--- config.mk ---
export PLATFORM = asap7
export DESIGN_NAME = rr_arb_mux_2x1
export DESIGN_NICKNAME = d
export VERILOG_FILES = /design/src/rtl/rr_arb_mux_2x1.sv
export SDC_FILE = /design/constraint.sdc
export NUM_CORES = 1
export LEC_CHECK = 0
export BUFFER_PORTS_ARGS = -buffer_cell BUFx4_ASAP7_75t_R
export CAP_MARGIN = 0
export CORE_ASPECT_RATIO = 1.5
export CORE_UTILIZATION = 35
export CORNER = BC
export DETAILED_ROUTE_END_ITERATION = 16
export GPL_ROUTABILITY_DRIVEN = 0
export PLACE_DENSITY_LB_ADDON = 0.1
export SETUP_SLACK_MARGIN = 15.0
export SYNTH_ARGS = -nofsm -noshare
export SYNTH_HDL_FRONTEND = slang
export SYNTH_SLANG_ARGS = --single-unit
--- constraint.sdc ---
# times in ps, capacitances in fF
create_clock -name clk -period 272 [get_ports clk]
set_input_delay 54.4 -clock clk [delete_from_list [all_inputs] [get_ports clk]]
set_output_delay 54.4 -clock clk [all_outputs]
set_load 1 [all_outputs]
--- src/rtl/rr_arb_mux_2x1.sv ---
// Two-requester round-robin arbiter with a registered, valid/ready output stage
// feeding the downstream 2x1 mux (sel: 0 = a, 1 = b).
//
// state | meaning
// EMPTY | y holds no unconsumed data (y_valid = 0)
// FULL  | y holds data waiting for y_ready (y_valid = 1)
module rr_arb_mux_2x1 #(
    parameter int WIDTH = 8,
    parameter int CNT_W = 8
) (
    input  logic             clk,
    input  logic             rst,
    input  logic             req_a,
    input  logic [WIDTH-1:0] a,
    output logic             ack_a,
    input  logic             req_b,
    input  logic [WIDTH-1:0] b,
    output logic             ack_b,
    output logic             sel,
    output logic [WIDTH-1:0] y,
    output logic             y_sel,
    output logic             y_valid,
    input  logic             y_ready,
    output logic [CNT_W-1:0] cnt_a,
    output logic [CNT_W-1:0] cnt_b
);

    typedef enum logic {
        EMPTY = 1'b0,
        FULL  = 1'b1
    } state_t;

    state_t state, state_nxt;
    logic   last_sel;
    logic   space;
    logic   accept;

    assign y_valid = (state == FULL);

    always_comb begin
        sel       = last_sel;
        space     = 1'b0;
        accept    = 1'b0;
        ack_a     = 1'b0;
        ack_b     = 1'b0;
        state_nxt = state;

        // On a tie the loser of the previous grant wins.
        if (req_a && req_b) begin
            sel = ~last_sel;
        end else if (req_a) begin
            sel = 1'b0;
        end else if (req_b) begin
            sel = 1'b1;
        end

        space  = (state == EMPTY) | y_ready;
        accept = ~rst & (req_a | req_b) & space;
        ack_a  = accept & ~sel;
        ack_b  = accept & sel;

        case (state)
            EMPTY: if (accept) state_nxt = FULL;
            FULL:  if (!accept && y_ready) state_nxt = EMPTY;
            default: state_nxt = EMPTY;
        endcase
    end

    always_ff @(posedge clk) begin
        if (rst) begin
            state    <= EMPTY;
            y        <= '0;
            y_sel    <= 1'b0;
            last_sel <= 1'b1;
            cnt_a    <= '0;
            cnt_b    <= '0;
        end else begin
            state <= state_nxt;
            if (accept) begin
                y        <= sel ? b : a;
                y_sel    <= sel;
                last_sel <= sel;
            end
            if (ack_a && (cnt_a != {CNT_W{1'b1}})) cnt_a <= cnt_a + CNT_W'(1);
            if (ack_b && (cnt_b != {CNT_W{1'b1}})) cnt_b <= cnt_b + CNT_W'(1);
        end
    end

endmodule

After elaboration in Yosys (flattened, before gate mapping)
Cells that the tools add are included.
{ "totals": {"register_bits": 27, "wordCells": 32, "input_bits": 21} }
{ "op_classes": {"reduce_logical": 5, "bitwise_logic": 10, "n_eq_ne": 2, "muxes": 7, "n_addsub": 2} }
{ "op_table": {"columns": ["cell", "count"], "rows": [
  ["adder 8 x 1 -> 8 bit, second input constant", 2],
  ["inequality test 8 bit, second input constant", 2],
  ["2-to-1 mux 8 bit", 1],
  ["2-to-1 mux 1 bit", 5],
  ["AND 1 bit", 4],
  ["logical AND 1 bit", 4],
  ["inverter 1 bit", 4],
  ["OR 1 bit", 2],
  ["case mux 1 bit (2 select lines)", 1],
  ["logical NOT 1 bit", 1]
]} }

Depth between registers and ports, before layout
Gate-level depths: netlist of the first run.
{ "logic_depth": {"depth_word": 7, "mapped_depth": 7, "ltp_nobuf": 6} }

Worst setup path before layout of the first run
OpenSTA, ideal clock, no wires.
{ "synth_path": {"kind": "in2out", "startpoint": "input port rst", "endpoint": "output port ack_b", "t_arrival_ps": 140.1, "cell_stages": 4, "path_slack_ps": 77.5, "path_cell_list": "BUFx6f -> OR3x2 -> BUFx2 -> NOR2x1"} }
{ "synth_via": {"elab_chain_len": 4} }
{ "synth_lines": {"columns": ["element", "line_no", "source"], "rows": [
  ["from (decl)", "12", "input logic rst,"],
  ["inverter 1 bit", "58", "accept = ~rst & (req_a | req_b) & space;"],
  ["AND 1 bit (2 in a row)", "58", null],
  ["AND 1 bit", "60", "ack_b = accept & sel;"],
  ["to (decl)", "18", "output logic ack_b,"]
]} }
Every way passes these cells.

Worst setup path after layout of the first run
{ "layout_path": {"startpoint": "register last_sel", "endpoint": "output port ack_b"} }
{ "layout_via": {"elab_chain_len": 4} }
{ "layout_lines": {"columns": ["element", "line_no", "source"], "rows": [
  ["from (decl)", "34", "logic last_sel;"],
  ["from (signal assigned)", "82", "last_sel <= sel;"],
  ["2-to-1 mux 1 bit", "53", "end else if (req_b) begin"],
  ["2-to-1 mux 1 bit", "51", "end else if (req_a) begin"],
  ["2-to-1 mux 1 bit (*)", "49", "if (req_a && req_b) begin"],
  ["AND 1 bit (*)", "60", null]
]} }
Mark *: on every way between the ends. The rest lies on a longest branch, timed or not.

==> flow_summary.ini, run 1 <==
[global_route]
grt_pass1_wl_um = 693
grt_max_degree = 22
track_usage = 0.05887
gr-total-overflow = 0
grt_pass1_vias = 1541

[timing]
rsz0062_at_grt = false
hold_viol_final = 0
whs_ps = 32.77
maxSlewViolCount = 0
timing.setup.tns_ps = 0
timing.slew.headroom = 0.8262
min_period_over_period = 0.8533
worstMarginPinSlew_ps = 55.62
post-route-min-period_ps = 232.1
fmax_mhz = 4308
skew_ps = 3.580
setup_viol = 0

[routing]
post-route-drc-count = 0
drtIter0Drc = 29
wl_m3_um = 203
postRouteAntennaNets = 0
wl_per_cell_um = 1.507
via_per_inst = 5.322
dr_wl_m4_um = 29
num_vias = 1469
wl_m2_um = 162
routed_wirelength_um = 416
dr.pass1.iters = 3

[clock_tree]
cts_max_level = 1
numCtsBuffers = 3
clkTransAtPathRegs_ps = 33
cts_setup_buffers = 0
holdBufCountCts = 0
cts_tree = built
cts_root_buffer = BUFx2
cts_num_sinks = 27
insertion_delay_ps = 38
post_cts_resized = 0
cts_buffer_depth = 2

[logic_synthesis]
synth_comb_area_leader = simple AND/OR/NAND/NOR gates
ys_seq_area_frac = 0.3962
ys_warn_count = 1
ys_seq_elements = 27
synth_cell_types = 30
yosys.area_share.simple = 0.3008
synth.net_count = 183
synth_fa_ha_area_frac = 0
synth_xor_area_frac = 0.03375
syn_area_per_cell_um2 = 0.1227
synth_cells = 162
synth_area_um2 = 19.87
synth_compound_area_frac = 0.1695

[power]
peakVddDrop_mv = 2.344
powerDensity_mw_per_mm2 = 11080
p_total_uw = 295.4
cellLeakagePower_nw = 16.50
switching_share = 0.2622
p_int_uw = 217.9
p_seq_frac = 0.551
p_clk_frac = 0.218
p_switching_uw = 77.44
comb_power_share = 0.231

[final_layout]
n_antenna_cell = 0
drive_above_1_share = 0.4476
final_cell_area_um2 = 26.65
final_cell_mix = BUFx4, INVx1, DFFHQNx1
final_core_utilization = 0.4902
area_growth_pct = 34.11
fillers = 312
final_common_cell = BUFx4
fin_nets = 232

[outcome]
status = completed

[floorplan]
core_area_um2 = 54.37
die_h_um = 11.23
die_w_um = 8.152
start_util = 0.3655
ios = 50
core.rowCount = 33
dieArea_um2 = 91.53

[placement]
dpl_cell_area_um2 = 26.36
io_buffer_count = 49
hpwl_um = 326.6

[worst_setup_path]
critPathLaunchType = flip-flop
path_cells = NAND2x1 -> OA21x2 -> BUFx3 -> NOR2x1 -> BUFx4
worstPathMaxFanout = 14
worst-setup-path-type = flip-flop to output pin
crit_path_end_kind = output pin
slowest_stage = DFFHQNx1
arrival_ps = 178
max_stage_delay_ps = 47
worstPathRequired_ps = 218

[flow_run]
max_cap_viol_count = 0

[worst_hold_path]
holdCritPathClass = input pin to flip-flop
routing by layer:
metal / share of wire / global-route usage
M7: 0 / 0
M6: 0 / 0
M5: 0.050 / 0.02217
M4: 0.070 / 0.01619
M3: 0.49 / 0.1252
M2: 0.39 / 0.1220
power groups by stage:
stage,Sequential (mW),Combinational [mW],Clock (mW)
after CTS,0.163,0.0692,0.0660
after detailed placement,0.168,0.0689,0
after global placement,0.168,0.0686,0
final,0.163,0.0683,0.0644
after global routing,0.163,0.0720,0.0683
after floorplan,0.168,0.0432,0
synth_stat cells, drive strengths merged:
library cell | instances | share of area
NOR2 | 9 | 0.040
OR4 | 6 | 0.032
AO21 | 11 | 0.049
AND3 | 5 | 0.022
OR2 | 1 | 0.0044
INV | 29 | 0.065
NOR3 | 1 | 0.0081
AOI21 | 1 | 0.0059
XNOR2 | 4 | 0.034
OR3 | 7 | 0.032
OA21 | 4 | 0.021
DFFHQN | 27 | 0.40
OAI21 | 2 | 0.012
AND2 | 14 | 0.065
OR5 | 4 | 0.023
AND4 | 2 | 0.011
BUF | 8 | 0.035
NAND2 | 14 | 0.065
OA211 | 11 | 0.065
AOI211 | 2 | 0.018
worst paths after layout:
| check | from | end | slack, ps | cells after the start |
|---|---|---|---|---|
| max | last_sel$_SDFFE_PP1P_ | ack_b | 40 | 5 |
| min | rst | y_sel$_SDFFE_PP0P_ | 33 | 2 |
| max reg2reg | cnt_a[2]$_SDFFE_PP0P_ | cnt_a[4]$_SDFFE_PP0P_ | 80 | 5 |
| min reg2reg | y_sel$_SDFFE_PP0P_ | y_sel$_SDFFE_PP0P_ | 42 | 1 |
final cells by class:
| class | count | area, um2 | share of cell area |
|---|---|---|---|
| clock buffer | 4 | 0.2916 | 0.01094 |
| sequential | 27 | 7.873 | 0.2954 |
| inverter | 29 | 1.283 | 0.04814 |
| timing repair buffer | 52 | 5.263 | 0.1975 |
| multi-input combinational | 98 | 10.02 | 0.3758 |
| tap | 66 | 1.925 | 0.07221 |
through the flow:
step | std cells | worst slack [ps]
after floorplan | 162 | 77.51
after detailed placement | 272 | 49.07
after global placement | 272 | 51.05
after global routing | 276 | 34.53
final | 276 | 39.89
after CTS | 276 | 38.91
logic make-up after synthesis:
group                     Yosys count
xor gates and xnor gates            4
AOI/OAI and AO/OA                  31
and+or+nand+nor                    63
DFF                                27
buffers and inverters              37
state kept, by name, summed over array words and instances (netlist names):
| name | flops |
|---|---|
| y_sel | 1 |
| y | 8 |
| cnt_a | 8 |
| cnt_b | 8 |
| last_sel | 1 |
| y_valid | 1 |
worst max-delay path, delay by kind of cell, from the launching register on:
kind | cells | cell delay (ps)
AOI/OAI and AO/OA | 1 | 18
DFF | 1 | 47
and+or+nand+nor | 2 | 30
buffers and inverters | 2 | 43
Note: power is estimated with default switching activity, not from simulation.
==> run 2: changes to the inputs <==
ABC_AREA = 1   (was not set)
==> flow_summary.ini, run 2 <==
[worst_hold_path]
holdCritPathClass = input pin to flip-flop
hp-start = b[4]

[clock_tree]
cts_num_sinks = 27
numCtsBuffers = 3
cts_root_buffer = BUFx2
cts_tree = built
insertion_delay_ps = 38
clkTransAtPathRegs_ps = 34
holdBufCountCts = 0
cts_setup_buffers = 0
cts_buffer_depth = 2
cts_max_level = 1
post_cts_resized = 0

[outcome]
status = completed

[worst_setup_path]
worstPathMaxFanout = 8
critPathLaunchType = flip-flop
crit_path_end_kind = output pin
cp-startpoint = last_sel$_SDFFE_PP1P_
worstPathRequired_ps = 218
arrival_ps = 190
r2r-start = cnt_a[0]$_SDFFE_PP0P_
worst-setup-path-type = flip-flop to output pin

[final_layout]
register_area_um2 = 7.873
multi_input_area_um2 = 14.07
area_growth_pct = 29.78
reg_top3 = cnt_a: 8 flops, cnt_b: 8 flops, y: 8 flops
final_common_cell = BUFx4
final_cell_mix = BUFx4, AOI21x1, NAND2x1
n_antenna_cell = 0
final_cells = 314
final_core_utilization = 0.4645
fillers = 395
drive_above_1_share = 0.3417
fin_nets = 262
final_cell_area_um2 = 31.07

[timing]
layout_setup_ws_ps = 27.52
hold_viol_final = 0
maxSlewViolCount = 0
skew_ps = 3.670
setup_viol = 0
timing.slew.headroom = 0.7646
rsz0062_at_grt = false
timing.setup.tns_ps = 0
worstMarginPinSlew_ps = 75.33
fmax_mhz = 4090
post-route-min-period_ps = 244.5
whs_ps = 34.05
min_period_over_period = 0.8988

[logic_synthesis]
ys_seq_elements = 27
yosysMostFrequentCell = AOI21x1
ys_warn_count = 1
yosys_most_used_dff = DFFHQNx1
synth_cell_types = 22
synth_area_um2 = 23.94
async_flop_share = 0
synth.net_count = 211
yosys-top-cells-area = DFFHQNx1, AOI21x1, NAND2x1
synth_top_cell_by_area = DFFHQNx1
syn_area_per_cell_um2 = 0.1260
synth_common_cells = AOI21x1, NAND2x1, DFFHQNx1
ys_seq_area_frac = 0.3289
synth_top_area_frac = 0.3289
synth_cells = 190

[power]
p_seq_frac = 0.546
p_total_uw = 298.7
peakVddDrop_mv = 2.146
p_clk_frac = 0.219
powerDensity_mw_per_mm2 = 9612
cellLeakagePower_nw = 18.62
p_int_uw = 211.6
p_switching_uw = 87.05
switching_share = 0.2915
comb_power_share = 0.234

[global_route]
top_usage_layer = M3
grt_max_degree = 23
gr-total-overflow = 0
grt_pass1_vias = 1688
use_m3 = 0.1195
grt_pass1_wl_um = 743
m4_usage = 0.01469
track_usage = 0.05391
grtUsagem2 = 0.1005

[placement]
io_buffer_count = 49
dp_cells = 310
place_ws_ps = 47.75
hpwl_um = 366.2
dpl_cell_area_um2 = 30.78

[floorplan]
die_w_um = 8.752
dieArea_um2 = 106.1
die_h_um = 12.13
core.rowCount = 37
start_util = 0.3579
core_area_um2 = 66.89
ios = 50

[routing]
via_per_inst = 5.073
postRouteAntennaNets = 0
num_vias = 1593
drtIter0Drc = 12
post-route-drc-count = 0
routed_wirelength_um = 433
wl_per_cell_um = 1.379
dr.pass1.iters = 2

[flow_run]
max_cap_viol_count = 0
[run 2: metal layers]
| layer | share of wire | routed length, um |
|---|---|---|
| M2 | 0.33 | 144 |
| M6 | 0 | 0 |
| M7 | 0 | 0 |
| M4 | 0.051 | 22 |
| M5 | 0.065 | 28 |
| M3 | 0.55 | 236 |
[run 2: power by group through the flow]
stage                     registers (mW)  clock network (mW)  logic (mW)
after floorplan                    0.168                   0      0.0449
final                              0.163              0.0655      0.0700
after detailed placement           0.169                   0      0.0712
after global placement             0.169                   0      0.0713
after global routing               0.164              0.0701      0.0738
after CTS                          0.163              0.0672      0.0713
[run 2: kinds of logic (layout without fill, tap and decap cells)]
logic type | Yosys count | after routing | share of synthesized area
AO/OA/AOI/OAI | 51 | 51 | 0.2467
XOR/XNOR | 11 | 11 | 0.07430
buffers and inverters | 36 | 86 | 0.08343
flip-flops | 27 | 27 | 0.3289
AND/OR/NAND/NOR | 65 | 65 | 0.2667
[run 2: critical path: stages (launching register included)]
cell,delay [ps]
DFFHQNx1,57
NAND2x1,19
OAI21x1,16
NAND2x2,27
INVx2,10
BUFx4,20
[run 2: cell type report]
type | instances | share of cell area
well taps | 74 | 0.06945
flip-flops and latches | 27 | 0.2534
inverters | 29 | 0.04270
clock buffers | 4 | 0.009385
repair buffers | 53 | 0.1722
multi-input cells | 127 | 0.4528
[run 2: final timing paths]
path,to,slack [ps],cells past startpoint
max,ack_b,28,5
min,y[4]$_SDFFE_PP0P_,34,3
max reg2reg,cnt_a[6]$_SDFFE_PP0P_,74,6
min reg2reg,cnt_a[7]$_SDFFE_PP0P_,42,1
==> run 3: changes to the inputs <==
BUFFER_PORTS_ARGS = -buffer_cell BUFx2_ASAP7_75t_R   (was -buffer_cell BUFx4_ASAP7_75t_R)
CTS_BUF_LIST = BUFx4_ASAP7_75t_R   (was not set)
==> flow_summary.ini, run 3 (synthesis results as in run 2) <==
[outcome]
status = completed

[routing]
wl_m2_um = 147
num_vias = 1617
drtIter0Drc = 25
postRouteAntennaNets = 0
wl_per_cell_um = 1.404
dr.pass1.iters = 2
top_layer = M5
via_per_inst = 5.150
routed_wirelength_um = 441
dr_wl_m4_um = 24
wl_m3_um = 238
post-route-drc-count = 0

[final_layout]
n_antenna_cell = 0
area_growth_pct = 24.30
final_core_utilization = 0.4449
register_area_um2 = 7.873
drive_above_1_share = 0.3417
reg_top3 = cnt_a: 8 flops, cnt_b: 8 flops, y: 8 flops
fin_nets = 262
fillers = 411
final_common_cell = BUFx2
multi_input_area_um2 = 14.07
final_cell_mix = BUFx2, AOI21x1, NAND2x1

[clock_tree]
cts_max_level = 1
numCtsBuffers = 3
post_cts_resized = 0
holdBufCountCts = 0
insertion_delay_ps = 41
cts_num_sinks = 27
cts_setup_buffers = 0
cts_root_buffer = BUFx4
cts_tree = built
clkTransAtPathRegs_ps = 21
cts_buffer_depth = 2

[global_route]
grt_pass1_vias = 1715
grt_pass1_wl_um = 736
track_usage = 0.05400
gr-total-overflow = 0
grt_max_degree = 23

[timing]
maxSlewViolCount = 0
timing.slew.headroom = 0.7573
hold_viol_final = 0
timing.setup.tns_ps = 0
rsz0062_at_grt = false
setup_viol = 0
skew_ps = 2.157
min_period_over_period = 0.8929
whs_ps = 26.71
worstMarginPinSlew_ps = 77.67
post-route-min-period_ps = 242.9
fmax_mhz = 4117

[worst_setup_path]
r2r-start = cnt_a[0]$_SDFFE_PP0P_
crit_path_end_kind = output pin
arrival_ps = 188
worstPathMaxFanout = 11
worstPathRequired_ps = 218
critPathLaunchType = flip-flop
cp-startpoint = last_sel$_SDFFE_PP1P_
worst-setup-path-type = flip-flop to output pin

[power]
powerDensity_mw_per_mm2 = 10260
cellLeakagePower_nw = 17.12
peakVddDrop_mv = 2.677

[floorplan]
start_util = 0.3579
ios = 50
die_w_um = 8.752
die_h_um = 12.13
core_area_um2 = 66.89
core.rowCount = 37
dieArea_um2 = 106.1

[worst_hold_path]
hp-start = b[2]
holdCritPathClass = input pin to flip-flop

[placement]
hpwl_um = 363.1
io_buffer_count = 49

[flow_run]
max_cap_viol_count = 0
==> run 3: cell types whose count changed in the layout (fill, tap and decap cells not counted) <==
| cell | previous run | this run |
|---|---|---|
| BUFx4 | 49 | 4 |
| BUFx2 | 4 | 49 |
==> run 3: per-stage QoR <==
stage	worst slack, ps	cell area (um2)	total power, mW	instances
after floorplan	62.88	23.94	0.2127	190
after global placement	52.81	29.35	0.2320	310
after detailed placement	51.82	29.35	0.2320	310
after CTS	27.27	29.76	0.3093	314
after global routing	20.29	29.76	0.3159	314
final	29.12	29.76	0.3054	314
==> run 3: final timing paths <==
| kind | to | slack (ps) | depth (start not counted) |
|---|---|---|---|
| worst max-delay path | ack_b | 29 | 5 |
| worst min-delay path | y[2]$_SDFFE_PP0P_ | 27 | 3 |
| worst max register to register | cnt_a[6]$_SDFFE_PP0P_ | 74 | 6 |
| worst min register to register | cnt_a[7]$_SDFFE_PP0P_ | 41 | 1 |
==> run 3: final cells by class <==
| class | count | area share |
|---|---|---|
| Sequential cell | 27 | 0.2646 |
| Timing Repair Buffer | 53 | 0.1318 |
| Clock buffer | 4 | 0.01372 |
| Tap cell | 74 | 0.07251 |
| Inverter | 29 | 0.04459 |
| Multi-Input combinational cell | 127 | 0.4728 |
==> run 3: critical path, stage by stage (launching register included) <==
cell and delay (ps):
DFFHQNx1 54, NAND2x1 19, OAI21x1 16, NAND2x2 14, INVx2 20, BUFx2 22
==> run 3: per-layer routing <==
layer  up-vias  track usage
M2         828      0.09339
M1         689            -
M6           0            0
M3          61       0.1233
M4          39      0.01701
M7           -            0
M5           0      0.02837
==> run 3: power breakdown <==
group          switching [mW]  internal (mW)
Sequential            0.00560          0.157
Combinational          0.0360         0.0258
Clock                  0.0453         0.0354
